The PDK used here is ASAP7 with modified .lib files: the timing, capacitance and power values were changed, while the .lef, .gds and wire RC files are unchanged. All results below are for the modified .lib, and differ from what the original PDK gives.

### src/rtl/gpu_pkg.sv
// Shared definitions for the GPU front end: receiver FSM states, command
// byte layout and the register map the write consumers decode.
package gpu_pkg;

  // Register address width used when a block does not override it.
  localparam int ADDR_W_DEF = 7;

  // Command byte bit that marks a register-write command.
  localparam int CMD_WRITE_BIT = 7;

  // SPI command receiver states.
  typedef enum logic [1:0] {
    IDLE    = 2'd0,
    CMD     = 2'd1,
    DATA    = 2'd2,
    DISCARD = 2'd3
  } rx_state_t;

  // Register map seen by the register file and draw logic.
  localparam logic [6:0] REG_CTRL    = 7'h00;
  localparam logic [6:0] REG_STATUS  = 7'h01;
  localparam logic [6:0] REG_COLOR   = 7'h02;
  localparam logic [6:0] REG_X0      = 7'h04;
  localparam logic [6:0] REG_Y0      = 7'h05;
  localparam logic [6:0] REG_X1      = 7'h06;
  localparam logic [6:0] REG_Y1      = 7'h07;
  localparam logic [6:0] REG_DRAW    = 7'h08;

endpackage

### src/rtl/spi_sync_edge.sv
// Synchroniser plus edge detector for one asynchronous SPI pin.
// The level output and the rise/fall strobes leave the same register stage,
// so a strobe and the level seen alongside it always describe the same edge.
module spi_sync_edge #(
  parameter int   SYNC_STAGES = 2,
  parameter logic RESET_VAL   = 1'b0
) (
  input  logic clk,
  input  logic rst,
  input  logic din,
  output logic level,
  output logic rise,
  output logic fall
);

  logic [SYNC_STAGES-1:0] sync_q;
  logic                   sync_out;

  assign sync_out = sync_q[SYNC_STAGES-1];

  // Synchroniser chain, preset to the pin's idle level.
  // NOTE: sequential state uses <= so every flop samples pre-edge values.
  always_ff @(posedge clk or posedge rst) begin
    if (rst) begin
      sync_q <= {SYNC_STAGES{RESET_VAL}};
    end else begin
      sync_q <= {sync_q[SYNC_STAGES-2:0], din};
    end
  end

  // Edge-detect register: registered level plus single-cycle edge strobes.
  always_ff @(posedge clk or posedge rst) begin
    if (rst) begin
      level <= RESET_VAL;
      rise  <= 1'b0;
      fall  <= 1'b0;
    end else begin
      level <= sync_out;
      rise  <= sync_out & ~level;
      fall  <= ~sync_out & level;
    end
  end

endmodule

### src/rtl/spi_cmd_rx.sv
// SPI mode-0 write-only slave front end. Oversamples sck/mosi/cs in the clk
// domain, assembles bytes MSB-first, decodes command byte + data bytes and
// emits register writes on a valid/ready port.
// Build option: define SPI_RX_AUTOINC_EN for burst writes with address
// auto-increment; without it only the first data byte of a frame is written.
module spi_cmd_rx
  import gpu_pkg::*;
#(
  parameter int ADDR_W      = ADDR_W_DEF,
  parameter int SYNC_STAGES = 2
) (
  input  logic              clk,
  input  logic              rst,
  input  logic              spi_sck,
  input  logic              spi_mosi,
  input  logic              spi_cs,
  output logic              wr_valid,
  input  logic              wr_ready,
  output logic [ADDR_W-1:0] wr_addr,
  output logic [7:0]        wr_data,
  output logic              frame_done,
  output logic              cmd_err,
  output logic              ovf
);

  // Synchronised inputs and strobes.
  logic sck_level, sck_rise, sck_fall;
  logic cs_level, cs_rise, cs_fall;
  logic mosi_level, mosi_rise, mosi_fall;

  spi_sync_edge #(.SYNC_STAGES(SYNC_STAGES), .RESET_VAL(1'b0)) u_sck_sync (
    .clk  (clk),
    .rst  (rst),
    .din  (spi_sck),
    .level(sck_level),
    .rise (sck_rise),
    .fall (sck_fall)
  );

  spi_sync_edge #(.SYNC_STAGES(SYNC_STAGES), .RESET_VAL(1'b1)) u_cs_sync (
    .clk  (clk),
    .rst  (rst),
    .din  (spi_cs),
    .level(cs_level),
    .rise (cs_rise),
    .fall (cs_fall)
  );

  spi_sync_edge #(.SYNC_STAGES(SYNC_STAGES), .RESET_VAL(1'b0)) u_mosi_sync (
    .clk  (clk),
    .rst  (rst),
    .din  (spi_mosi),
    .level(mosi_level),
    .rise (mosi_rise),
    .fall (mosi_fall)
  );

  // Only the sck rising edge, cs edges and the mosi level drive the design.
  logic unused_strobes;
  assign unused_strobes = ^{sck_level, sck_fall, mosi_rise, mosi_fall};

  // Receiver state.
  rx_state_t         state, state_nxt;
  logic [2:0]        bit_cnt, bit_cnt_nxt;
  logic [6:0]        shreg;
  logic [ADDR_W-1:0] addr;
  logic              data_seen;     // at least one data byte completed this frame
`ifndef SPI_RX_AUTOINC_EN
  logic              extra_err_done; // surplus-byte error already reported
  logic              extra_err_set;
`endif

  // Per-cycle decisions from the output process.
  logic shift_en, byte_done;
  logic [7:0] rx_byte;
  logic latch_addr, data_byte, load, drop;
  logic cmd_err_nxt, frame_done_nxt;

  // A bit arriving in the same cycle as cs_rise still belongs to the frame,
  // because cs_rise implies cs was low up to this strobe.
  assign shift_en    = sck_rise & (~cs_level | cs_rise);
  assign byte_done   = shift_en & (bit_cnt == 3'd7);
  assign rx_byte     = {shreg, mosi_level};
  assign bit_cnt_nxt = shift_en ? bit_cnt + 3'd1 : bit_cnt;

  // FSM state register.
  always_ff @(posedge clk or posedge rst) begin
    if (rst) begin
      state <= IDLE;
    end else begin
      state <= state_nxt;
    end
  end

  // FSM next-state logic; cs_rise overrides everything after the byte has
  // been processed.
  // NOTE: every signal gets a default first so no latch is inferred.
  always_comb begin
    state_nxt = state;
    case (state)
      IDLE: begin
        if (cs_fall) state_nxt = CMD;
      end
      CMD: begin
        if (byte_done) state_nxt = rx_byte[CMD_WRITE_BIT] ? DATA : DISCARD;
      end
      DATA: begin
`ifndef SPI_RX_AUTOINC_EN
        if (byte_done) state_nxt = DISCARD;
`endif
      end
      DISCARD: begin
        state_nxt = DISCARD;
      end
      default: state_nxt = IDLE;
    endcase
    if (cs_rise) state_nxt = IDLE;
  end

  // FSM output logic: per-cycle actions and next values of the pulse outputs.
  always_comb begin
    latch_addr     = 1'b0;
    data_byte      = 1'b0;
    load           = 1'b0;
    drop           = 1'b0;
    cmd_err_nxt    = 1'b0;
    frame_done_nxt = 1'b0;
`ifndef SPI_RX_AUTOINC_EN
    extra_err_set  = 1'b0;
`endif
    case (state)
      CMD: begin
        if (byte_done) begin
          if (rx_byte[CMD_WRITE_BIT]) latch_addr  = 1'b1;
          else                        cmd_err_nxt = 1'b1;
        end
      end
      DATA: begin
        if (byte_done) begin
          data_byte = 1'b1;
          if (wr_valid && !wr_ready) drop = 1'b1;
          else                       load = 1'b1;
        end
      end
      DISCARD: begin
`ifndef SPI_RX_AUTOINC_EN
        // A surplus byte after a write is reported once per frame.
        if (byte_done && data_seen && !extra_err_done) begin
          cmd_err_nxt   = 1'b1;
          extra_err_set = 1'b1;
        end
`endif
      end
      default: ;
    endcase
    if (cs_rise && state != IDLE) begin
      if (bit_cnt_nxt != 3'd0) cmd_err_nxt = 1'b1;
      if (data_seen || data_byte) frame_done_nxt = 1'b1;
    end
  end

  // Datapath: shift register, address counter, output buffer and flags.
  always_ff @(posedge clk or posedge rst) begin
    if (rst) begin
      bit_cnt    <= 3'd0;
      shreg      <= 7'd0;
      addr       <= '0;
      data_seen  <= 1'b0;
      wr_valid   <= 1'b0;
      wr_addr    <= '0;
      wr_data    <= 8'd0;
      frame_done <= 1'b0;
      cmd_err    <= 1'b0;
      ovf        <= 1'b0;
`ifndef SPI_RX_AUTOINC_EN
      extra_err_done <= 1'b0;
`endif
    end else begin
      frame_done <= frame_done_nxt;
      cmd_err    <= cmd_err_nxt;

      if (cs_fall) begin
        bit_cnt   <= 3'd0;
        data_seen <= 1'b0;
      end else begin
        if (shift_en) begin
          shreg   <= rx_byte[6:0];
          bit_cnt <= bit_cnt_nxt;
        end
        if (data_byte) data_seen <= 1'b1;
      end

`ifndef SPI_RX_AUTOINC_EN
      if (cs_fall)            extra_err_done <= 1'b0;
      else if (extra_err_set) extra_err_done <= 1'b1;
`endif

      // Address advances on every data byte, dropped or not.
      if (latch_addr)     addr <= rx_byte[ADDR_W-1:0];
      else if (data_byte) addr <= addr + ADDR_W'(1);

      // Output buffer holds until accepted; a load in the accept cycle
      // replaces the contents and keeps wr_valid high.
      if (load) begin
        wr_valid <= 1'b1;
        wr_addr  <= addr;
        wr_data  <= rx_byte;
      end else if (wr_valid && wr_ready) begin
        wr_valid <= 1'b0;
      end

      if (cs_fall)   ovf <= 1'b0;
      else if (drop) ovf <= 1'b1;
    end
  end

endmodule

### config.mk
export PLATFORM = asap7
export DESIGN_NAME = spi_cmd_rx
export DESIGN_NICKNAME = d
export VERILOG_FILES = /design/src/rtl/gpu_pkg.sv /design/src/rtl/spi_sync_edge.sv /design/src/rtl/spi_cmd_rx.sv
export SDC_FILE = /design/constraint.sdc
export NUM_CORES = 1
export LEC_CHECK = 0
export ABC_CLOCK_PERIOD_IN_PS = 535
export BUFFER_PORTS_ARGS = -buffer_cell BUFx2_ASAP7_75t_R
export CAP_MARGIN = 0
export CORE_UTILIZATION = 50
export CORNER = TC
export DETAILED_ROUTE_END_ITERATION = 8
export GPL_TIMING_DRIVEN = 0
export PLACE_DENSITY = 0.71
export SYNTH_ARGS = -nofsm -noshare
export SYNTH_HDL_FRONTEND = slang
export SYNTH_SLANG_ARGS = --single-unit
export TC_NLDM_LIB_FILES = /design/modified/asap7sc7p5t_AO_RVT_TT_nldm_211120.lib /design/modified/asap7sc7p5t_INVBUF_RVT_TT_nldm_220122.lib /design/modified/asap7sc7p5t_OA_RVT_TT_nldm_211120.lib /design/modified/asap7sc7p5t_SIMPLE_RVT_TT_nldm_211120.lib /design/modified/asap7sc7p5t_SEQ_RVT_TT_nldm_220123.lib
### constraint.sdc
# times in ps, capacitances in fF
create_clock -name clk -period 535 [get_ports clk]
set_input_delay 107 -clock clk [delete_from_list [all_inputs] [get_ports clk]]
set_output_delay 107 -clock clk [all_outputs]
set_load 1 [all_outputs]
### asap7_excerpts/config.mk
# Excerpt of asap7/config.mk
# The design's config.mk overrides what is set with ?=.
export DONT_USE_CELLS          = *x1p*_ASAP7* *xp*_ASAP7*
export DONT_USE_CELLS          += SDF* ICG*
export PLACE_DENSITY ?= 0.60
export MIN_ROUTING_LAYER       ?= M2
export MIN_CLK_ROUTING_LAYER   ?= M4
export MAX_ROUTING_LAYER       ?= M7
### asap7_excerpts/tech.lef
# Excerpt of asap7/lef/asap7_tech_1x_201209.lef
LAYER M2
  TYPE ROUTING ;
  DIRECTION HORIZONTAL ;
  WIDTH 0.018 ;
  PITCH 0.045 0.036 ;
END M2
LAYER M3
  TYPE ROUTING ;
  DIRECTION VERTICAL ;
  PITCH 0.036 ;
  WIDTH 0.018 ;
END M3
LAYER M4
  TYPE ROUTING ;
  DIRECTION HORIZONTAL ;
  PITCH 0.048 ;
  WIDTH 0.024 ;
END M4
LAYER M5
  TYPE ROUTING ;
  DIRECTION VERTICAL ;
  PITCH 0.048 ;
  WIDTH 0.024 ;
END M5
LAYER M6
  TYPE ROUTING ;
  DIRECTION HORIZONTAL ;
  PITCH 0.064 ;
  WIDTH 0.032 ;
END M6
LAYER M7
  TYPE ROUTING ;
  DIRECTION VERTICAL ;
  PITCH 0.064 ;
  WIDTH 0.032 ;
  TYPE ROUTING ;
  DIRECTION VERTICAL ;
END M7
# Excerpt of asap7/lef/asap7sc7p5t_28_R_1x_220121a.lef
SITE asap7sc7p5t
  CLASS CORE ;
  SIZE 0.054 BY 0.270 ;
END asap7sc7p5t
### asap7_excerpts/setRC.tcl
# Excerpt of asap7/setRC.tcl
# kohm/um and fF/um, for estimates until the routed wires are extracted.
set_layer_rc -layer M2 -resistance 4.62311E-02 -capacitance 1.84542E-01
set_layer_rc -layer M3 -resistance 3.63251E-02 -capacitance 1.53955E-01
set_layer_rc -layer M4 -resistance 2.03083E-02 -capacitance 1.89434E-01
set_layer_rc -layer M5 -resistance 1.93005E-02 -capacitance 1.71593E-01
set_layer_rc -layer M6 -resistance 1.18619E-02 -capacitance 1.76146E-01
set_layer_rc -layer M7 -resistance 1.25311E-02 -capacitance 1.47030E-01
set_wire_rc -signal -resistance 3.23151E-02 -capacitance 1.73323E-01
set_wire_rc -clock -resistance 5.13971E-02 -capacitance 1.44549E-01
### asap7_excerpts/modified/cells.lib
/* Modified .lib (not the original ASAP7 values) */
/* Excerpt of the modified library that the flow read. It holds, for a selection of cell families,
   the type with the most total area after synthesis (run 1). It also covers part of the worst setup
   path after layout (run 1). Delay tables are given for some arcs of that path, cut to the rows and
   columns near its slews and loads. Where several tables fit an arc's edges, the slowest sets its
   delay; tables that set no delay on this path are left out. Further tables are examples, with
   their first few index points only. Units and nominal conditions, the same in each file, are given
   once. Other cells, attributes and tables are omitted. */
/* /design/modified/asap7sc7p5t_AO_RVT_TT_nldm_211120.lib (modified) */
library (asap7sc7p5t_AO_RVT_TT_nldm_211120) {
  delay_model : table_lookup;
  capacitive_load_unit (1,ff);
  leakage_power_unit : "1pW";
  time_unit : "1ps";
  voltage_unit : "1V";
  nom_voltage : 0.7;
  lu_table_template (delay_template_7x7_x1) {
    variable_1 : input_net_transition;
    variable_2 : total_output_net_capacitance;
  }
  power_lut_template (power_template_7x7_x1) {
    variable_1 : input_transition_time;
    variable_2 : total_output_net_capacitance;
  }
  cell (AO211x2_ASAP7_75t_R) {
    area : 0.23328;
    pin (Y) {
      direction : output;
      function : "(A1 * A2) + (B) + (C)";
      timing () {
        related_pin : "B";
        timing_sense : positive_unate;
        timing_type : combinational;
        when : "(A1 * !A2 * !C)";
        cell_fall (delay_template_7x7_x1) {
          index_1 ("20, 40");
          index_2 ("2.88, 5.76, 11.52");
          values ( \
            "42.9461, 50.9265, 64.9471", \
            "49.0801, 57.218, 71.2532" \
          );
        }
      }
    }
    pin (A1) {
      direction : input;
      capacitance : 1.29365;
      rise_capacitance : 1.27231;
      fall_capacitance : 1.29365;
    }
    pin (A2) {
      direction : input;
      capacitance : 1.21892;
      rise_capacitance : 1.20805;
      fall_capacitance : 1.21892;
    }
    pin (B) {
      direction : input;
      capacitance : 1.17279;
      rise_capacitance : 1.1532;
      fall_capacitance : 1.17279;
    }
    pin (C) {
      direction : input;
      capacitance : 1.22961;
      rise_capacitance : 1.22961;
      fall_capacitance : 1.22701;
    }
  }
  cell (AOI21x1_ASAP7_75t_R) {
    area : 0.11664;
    leakage_power () {
      value : 135.846;
    }
    pin (Y) {
      direction : output;
      function : "(!A1 * !B) + (!A2 * !B)";
      internal_power () {
        related_pin : "B";
        when : "(!A1 * !A2)";
        rise_power (power_template_7x7_x1) {
          index_1 ("5, 10, 20");
          index_2 ("0.36, 0.72, 1.44");
          values ( \
            "0.34751, 0.352917, 0.359515", \
            "0.339639, 0.346365, 0.352449", \
            "0.339281, 0.339197, 0.341308" \
          );
        }
      }
    }
    pin (A1) {
      direction : input;
      capacitance : 1.5909;
      rise_capacitance : 1.57133;
      fall_capacitance : 1.5909;
    }
    pin (A2) {
      direction : input;
      capacitance : 1.3775;
      rise_capacitance : 1.3775;
      fall_capacitance : 1.37632;
    }
    pin (B) {
      direction : input;
      capacitance : 1.62215;
      rise_capacitance : 1.62215;
      fall_capacitance : 1.61933;
    }
  }
  cell (AOI221x1_ASAP7_75t_R) {
    area : 0.20412;
    pin (Y) {
      direction : output;
      function : "(!A1 * !B1 * !C) + (!A1 * !B2 * !C) + (!A2 * !B1 * !C) + (!A2 * !B2 * !C)";
      timing () {
        related_pin : "C";
        timing_sense : negative_unate;
        timing_type : combinational;
        when : "(A1 * !A2 * B1 * !B2)";
        cell_rise (delay_template_7x7_x1) {
          index_1 ("10, 20, 40");
          index_2 ("0.72, 1.44, 2.88");
          values ( \
            "19.2675, 25.2363, 36.9455", \
            "23.449, 29.3357, 40.8859", \
            "29.7568, 37.088, 49.7667" \
          );
        }
      }
    }
    pin (A1) {
      direction : input;
      capacitance : 1.26166;
      rise_capacitance : 1.23777;
      fall_capacitance : 1.26166;
    }
    pin (A2) {
      direction : input;
      capacitance : 1.19471;
      rise_capacitance : 1.18231;
      fall_capacitance : 1.19471;
    }
    pin (B1) {
      direction : input;
      capacitance : 1.2612;
      rise_capacitance : 1.24341;
      fall_capacitance : 1.2612;
    }
    pin (B2) {
      direction : input;
      capacitance : 1.20278;
      rise_capacitance : 1.19391;
      fall_capacitance : 1.20278;
    }
    pin (C) {
      direction : input;
      capacitance : 1.24303;
      rise_capacitance : 1.24303;
      fall_capacitance : 1.24198;
    }
  }
}
/* /design/modified/asap7sc7p5t_INVBUF_RVT_TT_nldm_220122.lib (modified) */
library (asap7sc7p5t_INVBUF_RVT_TT_nldm_211120) {
  lu_table_template (delay_template_7x7_x1) {
    variable_1 : input_net_transition;
    variable_2 : total_output_net_capacitance;
  }
  power_lut_template (power_template_7x7_x1) {
    variable_1 : input_transition_time;
    variable_2 : total_output_net_capacitance;
  }
  cell (BUFx6f_ASAP7_75t_R) {
    area : 0.1458;
    leakage_power () {
      value : 221.007;
    }
    pin (Y) {
      direction : output;
      function : "A";
      timing () {
        related_pin : "A";
        timing_sense : positive_unate;
        timing_type : combinational;
        cell_rise (delay_template_7x7_x1) {
          index_1 ("5, 10");
          index_2 ("2.88, 5.76, 11.52");
          values ( \
            "26.44, 30.7987, 38.4532", \
            "29.5558, 33.9055, 41.571" \
          );
        }
      }
    }
    pin (A) {
      direction : input;
      capacitance : 1.43142;
      rise_capacitance : 1.43001;
      fall_capacitance : 1.43142;
    }
  }
  cell (INVx1_ASAP7_75t_R) {
    area : 0.04374;
    leakage_power () {
      value : 56.2747;
    }
    pin (Y) {
      direction : output;
      function : "!A";
      timing () {
        related_pin : "A";
        timing_sense : negative_unate;
        timing_type : combinational;
        cell_rise (delay_template_7x7_x1) {
          index_1 ("5, 10");
          index_2 ("0.72, 1.44");
          values ( \
            "8.01229, 11.4158", \
            "10.0913, 13.4744" \
          );
        }
      }
      internal_power () {
        related_pin : "A";
        rise_power (power_template_7x7_x1) {
          index_1 ("5, 10, 20");
          index_2 ("0.72, 1.44, 2.88");
          values ( \
            "0.0887505, 0.0910726, 0.0926414", \
            "0.084853, 0.0870437, 0.0877146", \
            "0.0834864, 0.0848713, 0.0876241" \
          );
        }
      }
    }
    pin (A) {
      direction : input;
      capacitance : 0.892696;
      rise_capacitance : 0.892696;
      fall_capacitance : 0.892292;
    }
  }
}
/* /design/modified/asap7sc7p5t_OA_RVT_TT_nldm_211120.lib (modified) */
library (asap7sc7p5t_OA_RVT_TT_nldm_211120) {
  lu_table_template (delay_template_7x7_x1) {
    variable_1 : input_net_transition;
    variable_2 : total_output_net_capacitance;
  }
  cell (OA211x2_ASAP7_75t_R) {
    area : 0.11664;
    pin (Y) {
      direction : output;
      function : "(A1 * B * C) + (A2 * B * C)";
      timing () {
        related_pin : "B";
        timing_sense : positive_unate;
        timing_type : combinational;
        when : "(A1 * A2 * C)";
        cell_fall (delay_template_7x7_x1) {
          index_1 ("20, 40, 80");
          index_2 ("1.44, 2.88");
          values ( \
            "56.1901, 61.8226", \
            "66.8189, 72.3769", \
            "86.3206, 92.0328" \
          );
        }
      }
    }
    pin (A1) {
      direction : input;
      capacitance : 0.497854;
      rise_capacitance : 0.492785;
      fall_capacitance : 0.497854;
    }
    pin (A2) {
      direction : input;
      capacitance : 0.527246;
      rise_capacitance : 0.526984;
      fall_capacitance : 0.527246;
    }
    pin (B) {
      direction : input;
      capacitance : 0.401688;
      rise_capacitance : 0.401688;
      fall_capacitance : 0.3953;
    }
    pin (C) {
      direction : input;
      capacitance : 0.412543;
      rise_capacitance : 0.412543;
      fall_capacitance : 0.403773;
    }
  }
  cell (OA21x2_ASAP7_75t_R) {
    area : 0.10206;
    leakage_power () {
      value : 168.931;
    }
    pin (Y) {
      direction : output;
      function : "(A1 * B) + (A2 * B)";
    }
    pin (A1) {
      direction : input;
      capacitance : 0.565778;
      rise_capacitance : 0.558088;
      fall_capacitance : 0.565778;
    }
    pin (A2) {
      direction : input;
      capacitance : 0.596589;
      rise_capacitance : 0.595602;
      fall_capacitance : 0.596589;
    }
    pin (B) {
      direction : input;
      capacitance : 0.584107;
      rise_capacitance : 0.584107;
      fall_capacitance : 0.576413;
    }
  }
}
/* /design/modified/asap7sc7p5t_SIMPLE_RVT_TT_nldm_211120.lib (modified) */
library (asap7sc7p5t_SIMPLE_RVT_TT_nldm_211120) {
  lu_table_template (delay_template_7x7_x1) {
    variable_1 : input_net_transition;
    variable_2 : total_output_net_capacitance;
  }
  cell (AND2x2_ASAP7_75t_R) {
    area : 0.08748;
    leakage_power () {
      value : 83.8802;
    }
    pin (Y) {
      direction : output;
      function : "(A * B)";
      timing () {
        related_pin : "A";
        timing_sense : positive_unate;
        timing_type : combinational;
        cell_rise (delay_template_7x7_x1) {
          index_1 ("5, 10");
          index_2 ("1.44, 2.88");
          values ( \
            "25.1156, 29.7469", \
            "26.6812, 31.2986" \
          );
        }
      }
    }
    pin (A) {
      direction : input;
      capacitance : 0.579991;
      rise_capacitance : 0.579991;
      fall_capacitance : 0.564124;
    }
    pin (B) {
      direction : input;
      capacitance : 0.631586;
      rise_capacitance : 0.63123;
      fall_capacitance : 0.631586;
    }
  }
  cell (NAND2x1_ASAP7_75t_R) {
    area : 0.08748;
    leakage_power () {
      value : 49.2672;
    }
    pin (Y) {
      direction : output;
      function : "(!A) + (!B)";
      timing () {
        related_pin : "A";
        timing_sense : negative_unate;
        timing_type : combinational;
        cell_rise (delay_template_7x7_x1) {
          index_1 ("5, 10");
          index_2 ("0.72, 1.44, 2.88");
          values ( \
            "19.5089, 25.0816, 35.9509", \
            "22.7339, 28.4895, 39.3225" \
          );
        }
      }
    }
    pin (A) {
      direction : input;
      capacitance : 1.17832;
      rise_capacitance : 1.17832;
      fall_capacitance : 1.13523;
    }
    pin (B) {
      direction : input;
      capacitance : 1.17849;
      rise_capacitance : 1.17672;
      fall_capacitance : 1.17849;
    }
  }
  cell (NOR2x1_ASAP7_75t_R) {
    area : 0.08748;
    leakage_power () {
      value : 68.9328;
    }
    pin (Y) {
      direction : output;
      function : "(!A * !B)";
      timing () {
        related_pin : "A";
        timing_sense : negative_unate;
        timing_type : combinational;
        cell_rise (delay_template_7x7_x1) {
          index_1 ("5, 10, 20");
          index_2 ("0.72, 1.44");
          values ( \
            "12.06, 15.7057", \
            "14.0138, 17.6883", \
            "17.1159, 21.2047" \
          );
        }
      }
    }
    pin (A) {
      direction : input;
      capacitance : 1.3218;
      rise_capacitance : 1.27214;
      fall_capacitance : 1.3218;
    }
    pin (B) {
      direction : input;
      capacitance : 1.34268;
      rise_capacitance : 1.34268;
      fall_capacitance : 1.33942;
    }
  }
  cell (OR2x2_ASAP7_75t_R) {
    area : 0.08748;
    leakage_power () {
      value : 81.1004;
    }
    pin (Y) {
      direction : output;
      function : "(A) + (B)";
    }
    pin (A) {
      direction : input;
      capacitance : 0.653665;
      rise_capacitance : 0.639141;
      fall_capacitance : 0.653665;
    }
    pin (B) {
      direction : input;
      capacitance : 0.671786;
      rise_capacitance : 0.671786;
      fall_capacitance : 0.670231;
    }
  }
  cell (OR4x2_ASAP7_75t_R) {
    area : 0.11664;
    pin (Y) {
      direction : output;
      function : "(A) + (B) + (C) + (D)";
      timing () {
        related_pin : "D";
        timing_sense : positive_unate;
        timing_type : combinational;
        cell_fall (delay_template_7x7_x1) {
          index_1 ("20, 40, 80");
          index_2 ("1.44, 2.88, 5.76, 11.52");
          values ( \
            "81.2216, 89.1211, 101.593, 121.729", \
            "86.8706, 94.7906, 107.221, 127.417", \
            "96.2645, 104.334, 116.977, 137.151" \
          );
        }
      }
    }
    pin (A) {
      direction : input;
      capacitance : 0.766585;
      rise_capacitance : 0.766585;
      fall_capacitance : 0.765276;
    }
    pin (B) {
      direction : input;
      capacitance : 0.711534;
      rise_capacitance : 0.696417;
      fall_capacitance : 0.711534;
    }
    pin (C) {
      direction : input;
      capacitance : 0.707338;
      rise_capacitance : 0.692659;
      fall_capacitance : 0.707338;
    }
    pin (D) {
      direction : input;
      capacitance : 0.729802;
      rise_capacitance : 0.713931;
      fall_capacitance : 0.729802;
    }
  }
  cell (TIEHIx1_ASAP7_75t_R) {
    area : 0.04374;
    leakage_power () {
      value : 0.491026;
    }
    pin (H) {
      direction : output;
      function : "1";
    }
  }
  cell (XNOR2x2_ASAP7_75t_R) {
    area : 0.16038;
    leakage_power () {
      value : 125.365;
    }
    pin (Y) {
      direction : output;
      function : "(A * B) + (!A * !B)";
      timing () {
        related_pin : "A";
        timing_sense : positive_unate;
        timing_type : combinational;
        when : "B";
        cell_rise (delay_template_7x7_x1) {
          index_1 ("5, 10");
          index_2 ("1.44, 2.88, 5.76");
          values ( \
            "39.3256, 45.9624, 57.3598", \
            "41.3991, 48.035, 59.4347" \
          );
        }
      }
    }
    pin (A) {
      direction : input;
      capacitance : 1.02129;
      rise_capacitance : 1.01681;
      fall_capacitance : 1.02129;
    }
    pin (B) {
      direction : input;
      capacitance : 0.987365;
      rise_capacitance : 0.987365;
      fall_capacitance : 0.877559;
    }
  }
}
/* /design/modified/asap7sc7p5t_SEQ_RVT_TT_nldm_220123.lib (modified) */
library (asap7sc7p5t_SEQ_RVT_TT_nldm_220123) {
  lu_table_template (delay_template_7x7) {
    variable_1 : input_net_transition;
    variable_2 : total_output_net_capacitance;
  }
  power_lut_template (passive_power_template_7x1) {
    variable_1 : input_transition_time;
  }
  cell (DFFASRHQNx1_ASAP7_75t_R) {
    area : 0.37908;
    leakage_power () {
      value : 176.019;
    }
    pin (QN) {
      direction : output;
      function : "IQN";
      timing () {
        related_pin : "CLK";
        timing_sense : non_unate;
        timing_type : rising_edge;
        cell_fall (delay_template_7x7) {
          index_1 ("80, 160");
          index_2 ("1.44, 2.88, 5.76");
          values ( \
            "138.78, 155.15, 179.341", \
            "158.981, 175.328, 199.519" \
          );
        }
      }
    }
    pin (CLK) {
      direction : input;
      capacitance : 0.55085;
      rise_capacitance : 0.55085;
      fall_capacitance : 0.548704;
      internal_power () {
        when : "(!D * !RESETN * !SETN * !QN)";
        rise_power (passive_power_template_7x1) {
          index_1 ("5, 10, 20");
          values ( \
            "0.218951, 0.216569, 0.212567" \
          );
        }
      }
    }
    pin (D) {
      direction : input;
      capacitance : 0.668398;
      rise_capacitance : 0.668398;
      fall_capacitance : 0.664918;
    }
    pin (RESETN) {
      direction : input;
      capacitance : 0.88035;
      rise_capacitance : 0.88035;
      fall_capacitance : 0.877416;
    }
    pin (SETN) {
      direction : input;
      capacitance : 1.28455;
      rise_capacitance : 1.28192;
      fall_capacitance : 1.28455;
    }
    ff (IQN,IQNN) {
      clear : "!SETN";
      clocked_on : "CLK";
      next_state : "!D";
      preset : "!RESETN";
    }
  }
}
The following results are with the modified .lib, not the original.
======== The excerpt's cells in the synthesized netlist (run 1) ========
instances and area
  library cell                   number  total area (µm²)
  DFFASRHQNx1                    52      19.712
  INVx1                          45      1.968
  AOI21x1                        14      1.633
  OA21x2                         15      1.531
  AND2x2                         13      1.137
  OR2x2                          12      1.050
  NAND2x1                        8       0.700
  NOR2x1                         6       0.525
  AO211x2                        2       0.467
  OA211x2                        3       0.350
  BUFx6f                         2       0.292
  AOI221x1                       1       0.204
  XNOR2x2                        1       0.160
  OR4x2                          1       0.117
  TIEHIx1                        1       0.044
  types not in the excerpt (12)  47      4.432
  all cells                      223     34.321

======== Worst setup path after layout (run 1), arc by arc ========
Loads are pin plus wire capacitance. Wire resistance can move a delay away from a plain table lookup.
start of the path
  kind .................................... register to register
  launch clock arrival .................... 114.9 ps
arcs
  library cell  timing arc  edge in and out  wire delay to the input (ps)  input transition (ps)  load capacitance (fF)  cell delay (ps)  output arrival (ps)
  DFFASRHQNx1   CLK -> QN   rise -> fall     0.0                           86.5                   3.61                   162.7            277.6
  OR3x1         A -> Y      fall -> fall     0.5                           79.1                   1.49                   79.0             357.1
  AO211x2       B -> Y      fall -> fall     0.2                           31.6                   3.69                   48.5             405.7
  OR4x2         D -> Y      fall -> fall     0.6                           27.7                   5.06                   100.3            506.7
  OA211x2       B -> Y      fall -> fall     0.9                           55.5                   1.49                   74.5             582.1
  AOI221x1      C -> Y      fall -> rise     0.2                           23.1                   0.72                   24.4             606.8
end of the path
  arrival ................................. 606.8 ps
  required time ........................... 615.6 ps
  slack ................................... 8.8 ps

The following results are with the modified .lib, not the original.
==> results of run 1 <==
worst min-delay path, cell delays in order:
cell   delay [ps]
BUFx2          27
BUFx2          37
INVx2          42
cells in the mapped netlist (all sizes together):
cell type  instances
AND2              13
AND3              13
AND4               2
AO21              11
AO211              2
AO22               1
AO32               4
AOI21             14
AOI211             1
AOI221             1
BUF                8
DFFASRHQN         52
INV               45
NAND2              8
NOR2               6
OA21              15
OA211              3
OAI21              1
OR2               12
OR3                5
OR4                4
TIEHI              1
XNOR2              1
cells by family (layout without fill, tap and decap cells):
kind of cell	Yosys count	after routing	share of synthesized area
AND/OR/NAND/NOR	63	63	0.1640
AO/OA/AOI/OAI	53	53	0.1759
buffers and inverters	53	100	0.07986
flip-flops	52	52	0.5743
other	1	52	0.001274
XOR/XNOR	1	1	0.004673
sequential cells by signal, summed over array words and instances, names as in the netlist:
name,count
u_cs_sync.sync_q,2
u_cs_sync.level,1
u_mosi_sync.level,1
data_seen,1
u_cs_sync.rise,1
state,2
extra_err_done,1
shreg,7
ovf,1
u_cs_sync.fall,1
u_sck_sync.sync_q,2
wr_data,8
u_sck_sync.rise,1
addr,7
u_mosi_sync.sync_q,2
frame_done,1
cmd_err,1
bit_cnt,3
u_sck_sync.level,1
wr_valid,1
wr_addr,7
report_power, final:
part,switching (W),total [W],internal [W]
registers,0.00000890,0.0000818,0.0000729
logic,0.0000173,0.0000304,0.0000131
clock network,0.0000383,0.0000583,0.0000200
cell type report:
type,instances,area (µm²),area share
flip-flops and latches,52,19.71,0.4665
multi-input cells,117,11.82,0.2798
repair buffers,40,3.339,0.07902
tie cells,52,2.274,0.05383
inverters,45,1.983,0.04693
well taps,60,1.750,0.04141
clock buffers,8,0.6853,0.01622
plain buffers,7,0.6853,0.01622
layer usage:
metal,wire [µm],global-route usage
M7,0,0
M4,37,0.02096
M3,294,0.1366
M6,0,0
M2,210,0.1440
M5,12,0.01636
per-stage QoR:
stage	setup slack (ps)	instances
final	8.783	381
after floorplan	27.70	274
after CTS	7.710	379
after global routing	0.3482	381
after detailed placement	3.803	360
after global placement	-3.766	358
placed cells by master (no fill, tap or decap), types with 9 or more instances in the layout:
cell,count
OR2x2,12
DFFASRHQNx1,52
AOI21x1,14
AND3x1,13
AO21x1,11
OA21x2,15
BUFx2,41
BUFx3,9
AND2x2,13
INVx1,44
TIEHIx1,52
worst max-delay path by stage:
stage | slack [ps] | cells past startpoint | startpoint | to
final | 9 | 5 | bit_cnt[1]$_DFFE_PP0P_ | addr[3]$_DFFE_PP0P_
after global routing | 0.3 | 7 | state[0]$_DFFE_PP0P_ | wr_data[3]$_DFFE_PP0P_
after CTS | 8 | 5 | bit_cnt[1]$_DFFE_PP0P_ | addr[3]$_DFFE_PP0P_
after detailed placement | 4 | 5 | bit_cnt[0]$_DFFE_PP0P_ | addr[1]$_DFFE_PP0P_
after global placement | -4 | 2 | rst | u_cs_sync.level$_DFF_PP1_
after floorplan | 28 | 5 | bit_cnt[0]$_DFFE_PP0P_ | addr[3]$_DFFE_PP0P_
what timing repair did:
| item | 4_1_cts | 5_1_grt |
|---|---|---|
| gates resized for setup | 0 | 0 |
| setup buffers | 6 | 1 |
| pin swaps | 1 | 3 |
| hold buffers | 5 | 2 |
| endpoints found under the hold margin | 16 | 2 |
| endpoints found under the setup margin | 6 | 5 |
==> flow_summary.ini, run 1 <==
[status]
outcome = complete, no violations

[yosys]
synth-seq-cells = 52
ys_types = 27
yosys.area.top_type = DFFASRHQNx1
synth.area.top_cells = DFFASRHQNx1 57%, INVx1 5.7%, AOI21x1 4.8%
ys_seq_area_frac = 0.5743
synthesis.area_um2 = 34.32
ys_warn_count = 1
yosysTopAreaCellShare = 0.5743
avgSynthCellArea_um2 = 0.1539
syn_inst = 223

[routing]
drt-total-wl_um = 554
ant_nets = 0
via_per_inst = 5.680
num_vias = 2164
firstDrtPassIters = 3
first_iter_violations = 57
wl_per_cell_um = 1.454
drc_errors = 0

[cts]
htreeDepth = 2
clock_latency_ps = 116
clock_sink_count = 52
cts_buffers = 5
cts_tree = done
clk_pin_slew_ps = 87
root_buffer = BUFx2
clk_path_buf_depth = 2

[timing]
setup_violations = 0
fin_tns_setup_ps = 0
rsz0062_at_grt = no
drv_slew = 0
hold_viol = 0
fin_crit_sh = 0.9836
maxSlewHeadroom = 0.3412
skew_ps = 12.12
tightestPinTransition_ps = 210.8
min_period_ps = 526.2
fmax_mhz = 1900
hold_ws_ps = 9.186

[finish]
fin_nets = 326
num-fill-cells = 378
final_area_um2 = 42.25
antennaDiodeCount = 0
layout-drive-gt1-share = 0.3240
syn_to_final_growth_pct = 23.11
post-route-util = 0.6355

[floorplan]
start_util = 0.5162
placeableCoreArea_um2 = 66.48
rows = 30
dieHeight_um = 10.29
io_pins = 25
die_w_um = 10.29
die_area_um2 = 105.8

[grt]
grt_pass1_wl_um = 911
grt_pass1_vias = 1990
overflow = 0
grt_max_degree = 23
grt_use_total = 0.06526

[critical_path]
cp_data_required_time_ps = 616
cpPeakStageDelay_ps = 163
crit_buf_inv = 0
startpoint_type = flip-flop
crit_fanout = 6
r2r-start = bit_cnt[1]$_DFFE_PP0P_
r2r_end = addr[3]$_DFFE_PP0P_
endpoint_kind = flip-flop
path_cells = OR3x1 -> AO211x2 -> OR4x2 -> OA211x2 -> AOI221x1
rr_worst_depth = 5
criticalPathCategory = reg2reg
cp_slowest_cell = DFFASRHQNx1
r2r_slack_ps = 9
critPathTopFamily = simple AND/OR/NAND/NOR gates
arrival_ps = 607

[place]
port_buffers = 24
gp_congestion = 0.5271
place_area_um2 = 40.53
hpwl_um = 412.3

[pwr]
finalPower_w = 0.0001705
cellPowerDensity_nw_per_um2 = 4035
peakVddDrop_mv = 1.643
leakagePower_nw = 22.44

[hold_path]
hp-class = in2async

[run]
cap_violations = 0
(Power assumes the default switching activity.)
==> run 2: changes to the inputs <==
- BUFFER_PORTS_ARGS: -buffer_cell BUFx2_ASAP7_75t_R -> default
- DONT_BUFFER_PORTS: default -> 1
- PLACE_DENSITY: 0.71 -> 0.68
- REMOVE_ABC_BUFFERS: default -> 1
- TNS_END_PERCENT: default -> 100
The following results are with the modified .lib, not the original.
==> flow_summary.ini, run 2 (synthesis gave the netlist of run 1 again) <==
[status]
outcome = complete, no violations

[critical_path]
r2r_slack_ps = 14
rr_worst_depth = 6
crit_fanout = 6
r2r-start = bit_cnt[0]$_DFFE_PP0P_
cpPeakStageDelay_ps = 156
startpoint_type = flip-flop
crit_buf_inv = 1
cp_slowest_cell = DFFASRHQNx1
cp_data_required_time_ps = 625
endpoint_kind = flip-flop
r2r_end = addr[6]$_DFFE_PP0P_
criticalPathCategory = reg2reg
arrival_ps = 610
path_cells = OR3x1 -> AO211x2 -> OR4x2 -> BUFx3 -> NOR2x1 -> OR4x1
crit_start = bit_cnt[0]$_DFFE_PP0P_
crit_path_end = addr[6]$_DFFE_PP0P_
critPathTopFamily = simple AND/OR/NAND/NOR gates
crit_cells = 6

[routing]
first_iter_violations = 55
dr_wl_m3_um = 263
drt-total-wl_um = 530
ant_nets = 0
drc_errors = 0
m4WireLength_um = 45
via_per_inst = 6.011
num_vias = 2152
wl_m2_um = 212
firstDrtPassIters = 4
wl_per_cell_um = 1.480

[cts]
cts_buffers = 5
cts_tree = done
clk_pin_slew_ps = 97
clock_latency_ps = 120
htreeDepth = 2
clk_path_buf_depth = 2
root_buffer = BUFx2
clock_sink_count = 52

[timing]
hold_viol = 0
setup_violations = 0
fmax_mhz = 1921
fin_crit_sh = 0.9730
drv_slew = 0
maxSlewHeadroom = 0.3023
skew_ps = 14.30
fin_tns_setup_ps = 0
tightestPinTransition_ps = 223.3
min_period_ps = 520.5

[floorplan]
dieHeight_um = 10.29
rows = 30
die_area_um2 = 105.8
io_pins = 25
die_w_um = 10.29
placeableCoreArea_um2 = 66.48
start_util = 0.5162

[finish]
fin_nets = 303
antennaDiodeCount = 0
num-fill-cells = 370
final_cell_mix = 52 x DFFASRHQNx1, 52 x TIEHIx1, 44 x INVx1, 18 x BUFx2, 15 x OA21x2
max_flop_register = wr_data
syn_to_final_growth_pct = 18.52
layout-drive-gt1-share = 0.2785
largest_reg_flops = 8

[grt]
grt_max_degree = 20
grt_use_total = 0.06403
grt_pass1_vias = 2043
grt_pass1_wl_um = 913
overflow = 0

[pwr]
finalPower_w = 0.0001793
cellPowerDensity_nw_per_um2 = 4407
p_sw_w = 0.00006923
pwr-share-comb = 0.164
p_clk_frac = 0.374
intPower_w = 0.0001100
leakagePower_nw = 20.78
switching_share = 0.3862
peakVddDrop_mv = 1.737
seqPwrFrac = 0.462

[place]
port_buffers = 0
hpwl_um = 375.3
gp_congestion = 0.5558

[hold_path]
hold_start = wr_ready
hp-class = in2reg

[run]
cap_violations = 0
-- run 2: changes by cell type in the layout (fill, tap and decap cells not counted), sizes merged --
cell  delta
BUF     -25
INV      +2
-- run 2: worst min-delay path, stage by stage --
cell and delay [ps]:
BUFx2 24, OR2x2 36, NAND2x1 19
-- run 2: worst min path at each step --
| stage | endpoint | cells after the start |
|---|---|---|
| floorplan | u_cs_sync.sync_q[1]$_DFF_PP1_ | 1 |
| global placement | u_mosi_sync.level$_DFF_PP0_ | 1 |
| finish | wr_valid$_DFFE_PP0P_ | 3 |
| CTS | wr_valid$_DFFE_PP0P_ | 3 |
| global route | wr_valid$_DFFE_PP0P_ | 3 |
| detailed placement | u_sck_sync.sync_q[0]$_DFF_PP0_ | 0 |
-- run 2: metal layers --
layer	part of all wire	up-vias	GRT usage
M5	0.019	0	0.01285
M4	0.085	15	0.02171
M3	0.50	106	0.1309
M7	0	-	0
M2	0.40	1221	0.1468
M6	0	0	0
M1	-	810	-
-- run 2: through the flow --
| stage | hold slack (ps) | utilization | area [µm²] | cells | setup slack, ps |
|---|---|---|---|---|---|
| 2_1_floorplan | 86.23 | - | 35.78 | 266 | 25.43 |
| 3_3_place_gp | 86.39 | 0.5645 | 37.53 | 326 | -2.704 |
| 3_5_place_dp | 88.38 | 0.5717 | 38.01 | 328 | -5.143 |
| 4_1_cts | 12.83 | 0.6083 | 40.44 | 356 | 0.02104 |
| 5_1_grt | 6.392 | 0.6118 | 40.68 | 358 | -0.3092 |
| 6_report | 15.50 | 0.6118 | 40.68 | 358 | 14.45 |
-- run 2: layout make-up --
cell class / count / area (µm²) / share of cell area
Tie cell: 52 / 2.274 / 0.05591
Sequential cell: 52 / 19.71 / 0.4846
Tap cell: 60 / 1.750 / 0.04301
Inverter: 45 / 1.983 / 0.04875
Clock buffer: 6 / 0.6853 / 0.01685
Timing Repair Buffer: 24 / 2.202 / 0.05412
Multi-Input combinational cell: 117 / 11.94 / 0.2935
Clock inverter: 2 / 0.1312 / 0.003226
-- run 2: what timing repair did --
item | 4_1_cts | 5_1_grt
endpoints found under the setup margin | 22 | 16
hold buffers | 13 | 0
setup buffers | 7 | 2
resized for setup | 1 | 1
hold endpoints to repair | 20 | 0
pin swaps | 1 | 1
-- run 2: power by group through the flow --
stage / registers, W / clock network [W] / logic, W
final: 0.0000828 / 0.0000671 / 0.0000293
after global routing: 0.0000834 / 0.0000705 / 0.0000312
after CTS: 0.0000829 / 0.0000680 / 0.0000292
after detailed placement: 0.0000864 / 0 / 0.0000241
after global placement: 0.0000865 / 0 / 0.0000228
after floorplan: 0.0000851 / 0 / 0.0000211
==> run 3: changes to the inputs <==
- SYNTH_HIERARCHICAL: default -> 1
- SYNTH_MINIMUM_KEEP_SIZE: default -> 0
The following results are with the modified .lib, not the original.
==> flow_summary.ini, run 3 <==
[floorplan]
start_util = 0.5237
placeableCoreArea_um2 = 67.80
rows = 30
die_w_um = 10.43
die_area_um2 = 108.7
io_pins = 25
dieHeight_um = 10.43

[grt]
overflow = 0
grt_pass1_wl_um = 949
grt_use_total = 0.06784
grt_pass1_vias = 1994
grt_max_degree = 22

[routing]
top_layer_used = M5
via_per_inst = 6.080
drt-total-wl_um = 592
drc_errors = 0
m4WireLength_um = 59
firstDrtPassIters = 4
wl_per_cell_um = 1.587
num_vias = 2268
ant_nets = 0
wl_m2_um = 223
dr_wl_m3_um = 296
first_iter_violations = 39

[finish]
fin_nets = 318
layout-drive-gt1-share = 0.2939
largest_reg_flops = 8
final_cell_mix = 52 x DFFASRHQNx1, 52 x TIEHIx1, 47 x INVx1, 27 x OA21x2, 20 x NAND2x1
max_flop_register = wr_data
antennaDiodeCount = 0
syn_to_final_growth_pct = 18.11
fin_cells = 373
post-route-util = 0.6185

[place]
dp.cells = 338
port_buffers = 0
hpwl_um = 386.4
gp_congestion = 0.5583

[critical_path]
criticalPathCategory = reg2reg
crit_top_cell = BUFx6f
crit_path_end = addr[1]$_DFFE_PP0P_
r2r_end = addr[1]$_DFFE_PP0P_
path_cells = OR2x2 -> AOI211x1 -> BUFx6f -> BUFx6f -> NAND2x2 -> OA211x2 -> AOI221x1
critPathTopFamily = flip-flops
crit_buf_inv = 2
cp_slowest_cell = DFFASRHQNx1
cp_data_required_time_ps = 620
r2r-start = bit_cnt[0]$_DFFE_PP0P_
crit_start = bit_cnt[0]$_DFFE_PP0P_
cpPeakStageDelay_ps = 160
crit_fanout = 7
startpoint_type = flip-flop
crit_cells = 7
arrival_ps = 613
rr_worst_depth = 7
endpoint_kind = flip-flop
r2r_slack_ps = 8

[yosys]
synthesis.area_um2 = 35.50
ys_warn_count = 35
syn_inst = 235
avgSynthCellArea_um2 = 0.1511

[cts]
clk_pin_slew_ps = 89
clk_path_buf_depth = 2
cts_buffers = 5
root_buffer = BUFx2
clock_latency_ps = 119
htreeDepth = 2
clock_sink_count = 52
cts_tree = done

[pwr]
leakagePower_nw = 21.90
peakVddDrop_mv = 1.142
cellPowerDensity_nw_per_um2 = 4042
finalPower_w = 0.0001695

[timing]
fin_tns_setup_ps = 0
rsz0062_at_grt = yes
hold_viol = 0
drv_slew = 0
skew_ps = 14.63
min_period_ps = 527.2
setup_violations = 0
tightestPinTransition_ps = 143.5
hold_ws_ps = 6.170
fin_crit_sh = 0.9855
maxSlewHeadroom = 0.5515
fmax_mhz = 1897

[hold_path]
hp-class = in2async

[run]
cap_violations = 0

[status]
outcome = complete, no violations
==> run 3: cell type report <==
type,count,area (µm²)
multi-input cells,121,12.42
tie cells,52,2.274
clock buffers,7,0.7144
clock inverters,1,0.07290
repair buffers,26,2.435
flip-flops and latches,52,19.71
well taps,60,1.750
fillers,353,25.86
inverters,54,2.552
==> run 3: worst register-to-register path: stages, from the launching register on <==
cell and delay [ps]:
DFFASRHQNx1 160, OR2x2 71, AOI211x1 39, BUFx6f 54, BUFx6f 39, NAND2x2 33
OA211x2 76, AOI221x1 25
==> run 3: worst min path at each step <==
stage	start	endpoint	depth (start not counted)	slack, ps
after CTS	rst	u_mosi_sync/sync_q[0]$_DFF_PP0_	3	3
final	rst	u_mosi_sync/level$_DFF_PP0_	3	6
after detailed placement	rst	u_mosi_sync/level$_DFF_PP0_	1	77
after global placement	rst	u_mosi_sync/sync_q[0]$_DFF_PP0_	1	76
after global routing	rst	u_mosi_sync/level$_DFF_PP0_	3	0.5
after floorplan	rst	u_mosi_sync/level$_DFF_PP0_	1	75
==> run 3: what timing repair did <==
| action | 4_1_cts | 5_1_grt |
|---|---|---|
| setup buffers | 8 | 4 |
| gates resized for setup | 2 | 1 |
| hold buffers | 13 | 0 |
| pin swaps | 4 | 4 |
| endpoints found under the setup margin | 21 | 13 |
| cloned | 2 | 0 |
| hold endpoints to repair | 36 | 0 |
==> run 3: metrics by stage <==
| stage | area (µm²) | setup WS, ps |
|---|---|---|
| detailed placement | 38.65 | -82.21 |
| finish | 41.93 | 7.784 |
| floorplan | 36.63 | -27.16 |
| global placement | 38.37 | -76.04 |
| CTS | 41.51 | 0.7065 |
| global route | 41.93 | -2.025 |
==> run 3: layer usage <==
metal / vias up / GRT usage
M7: - / 0
M6: 0 / 0
M2: 1281 / 0.1594
M3: 121 / 0.1361
M5: 0 / 0.01537
M1: 851 / -
M4: 15 / 0.02069
==> run 3: report_power, final <==
part | switching, W | internal, W
Clock | 0.0000409 | 0.0000236
Combinational | 0.0000162 | 0.0000122
Sequential | 0.00000843 | 0.0000681
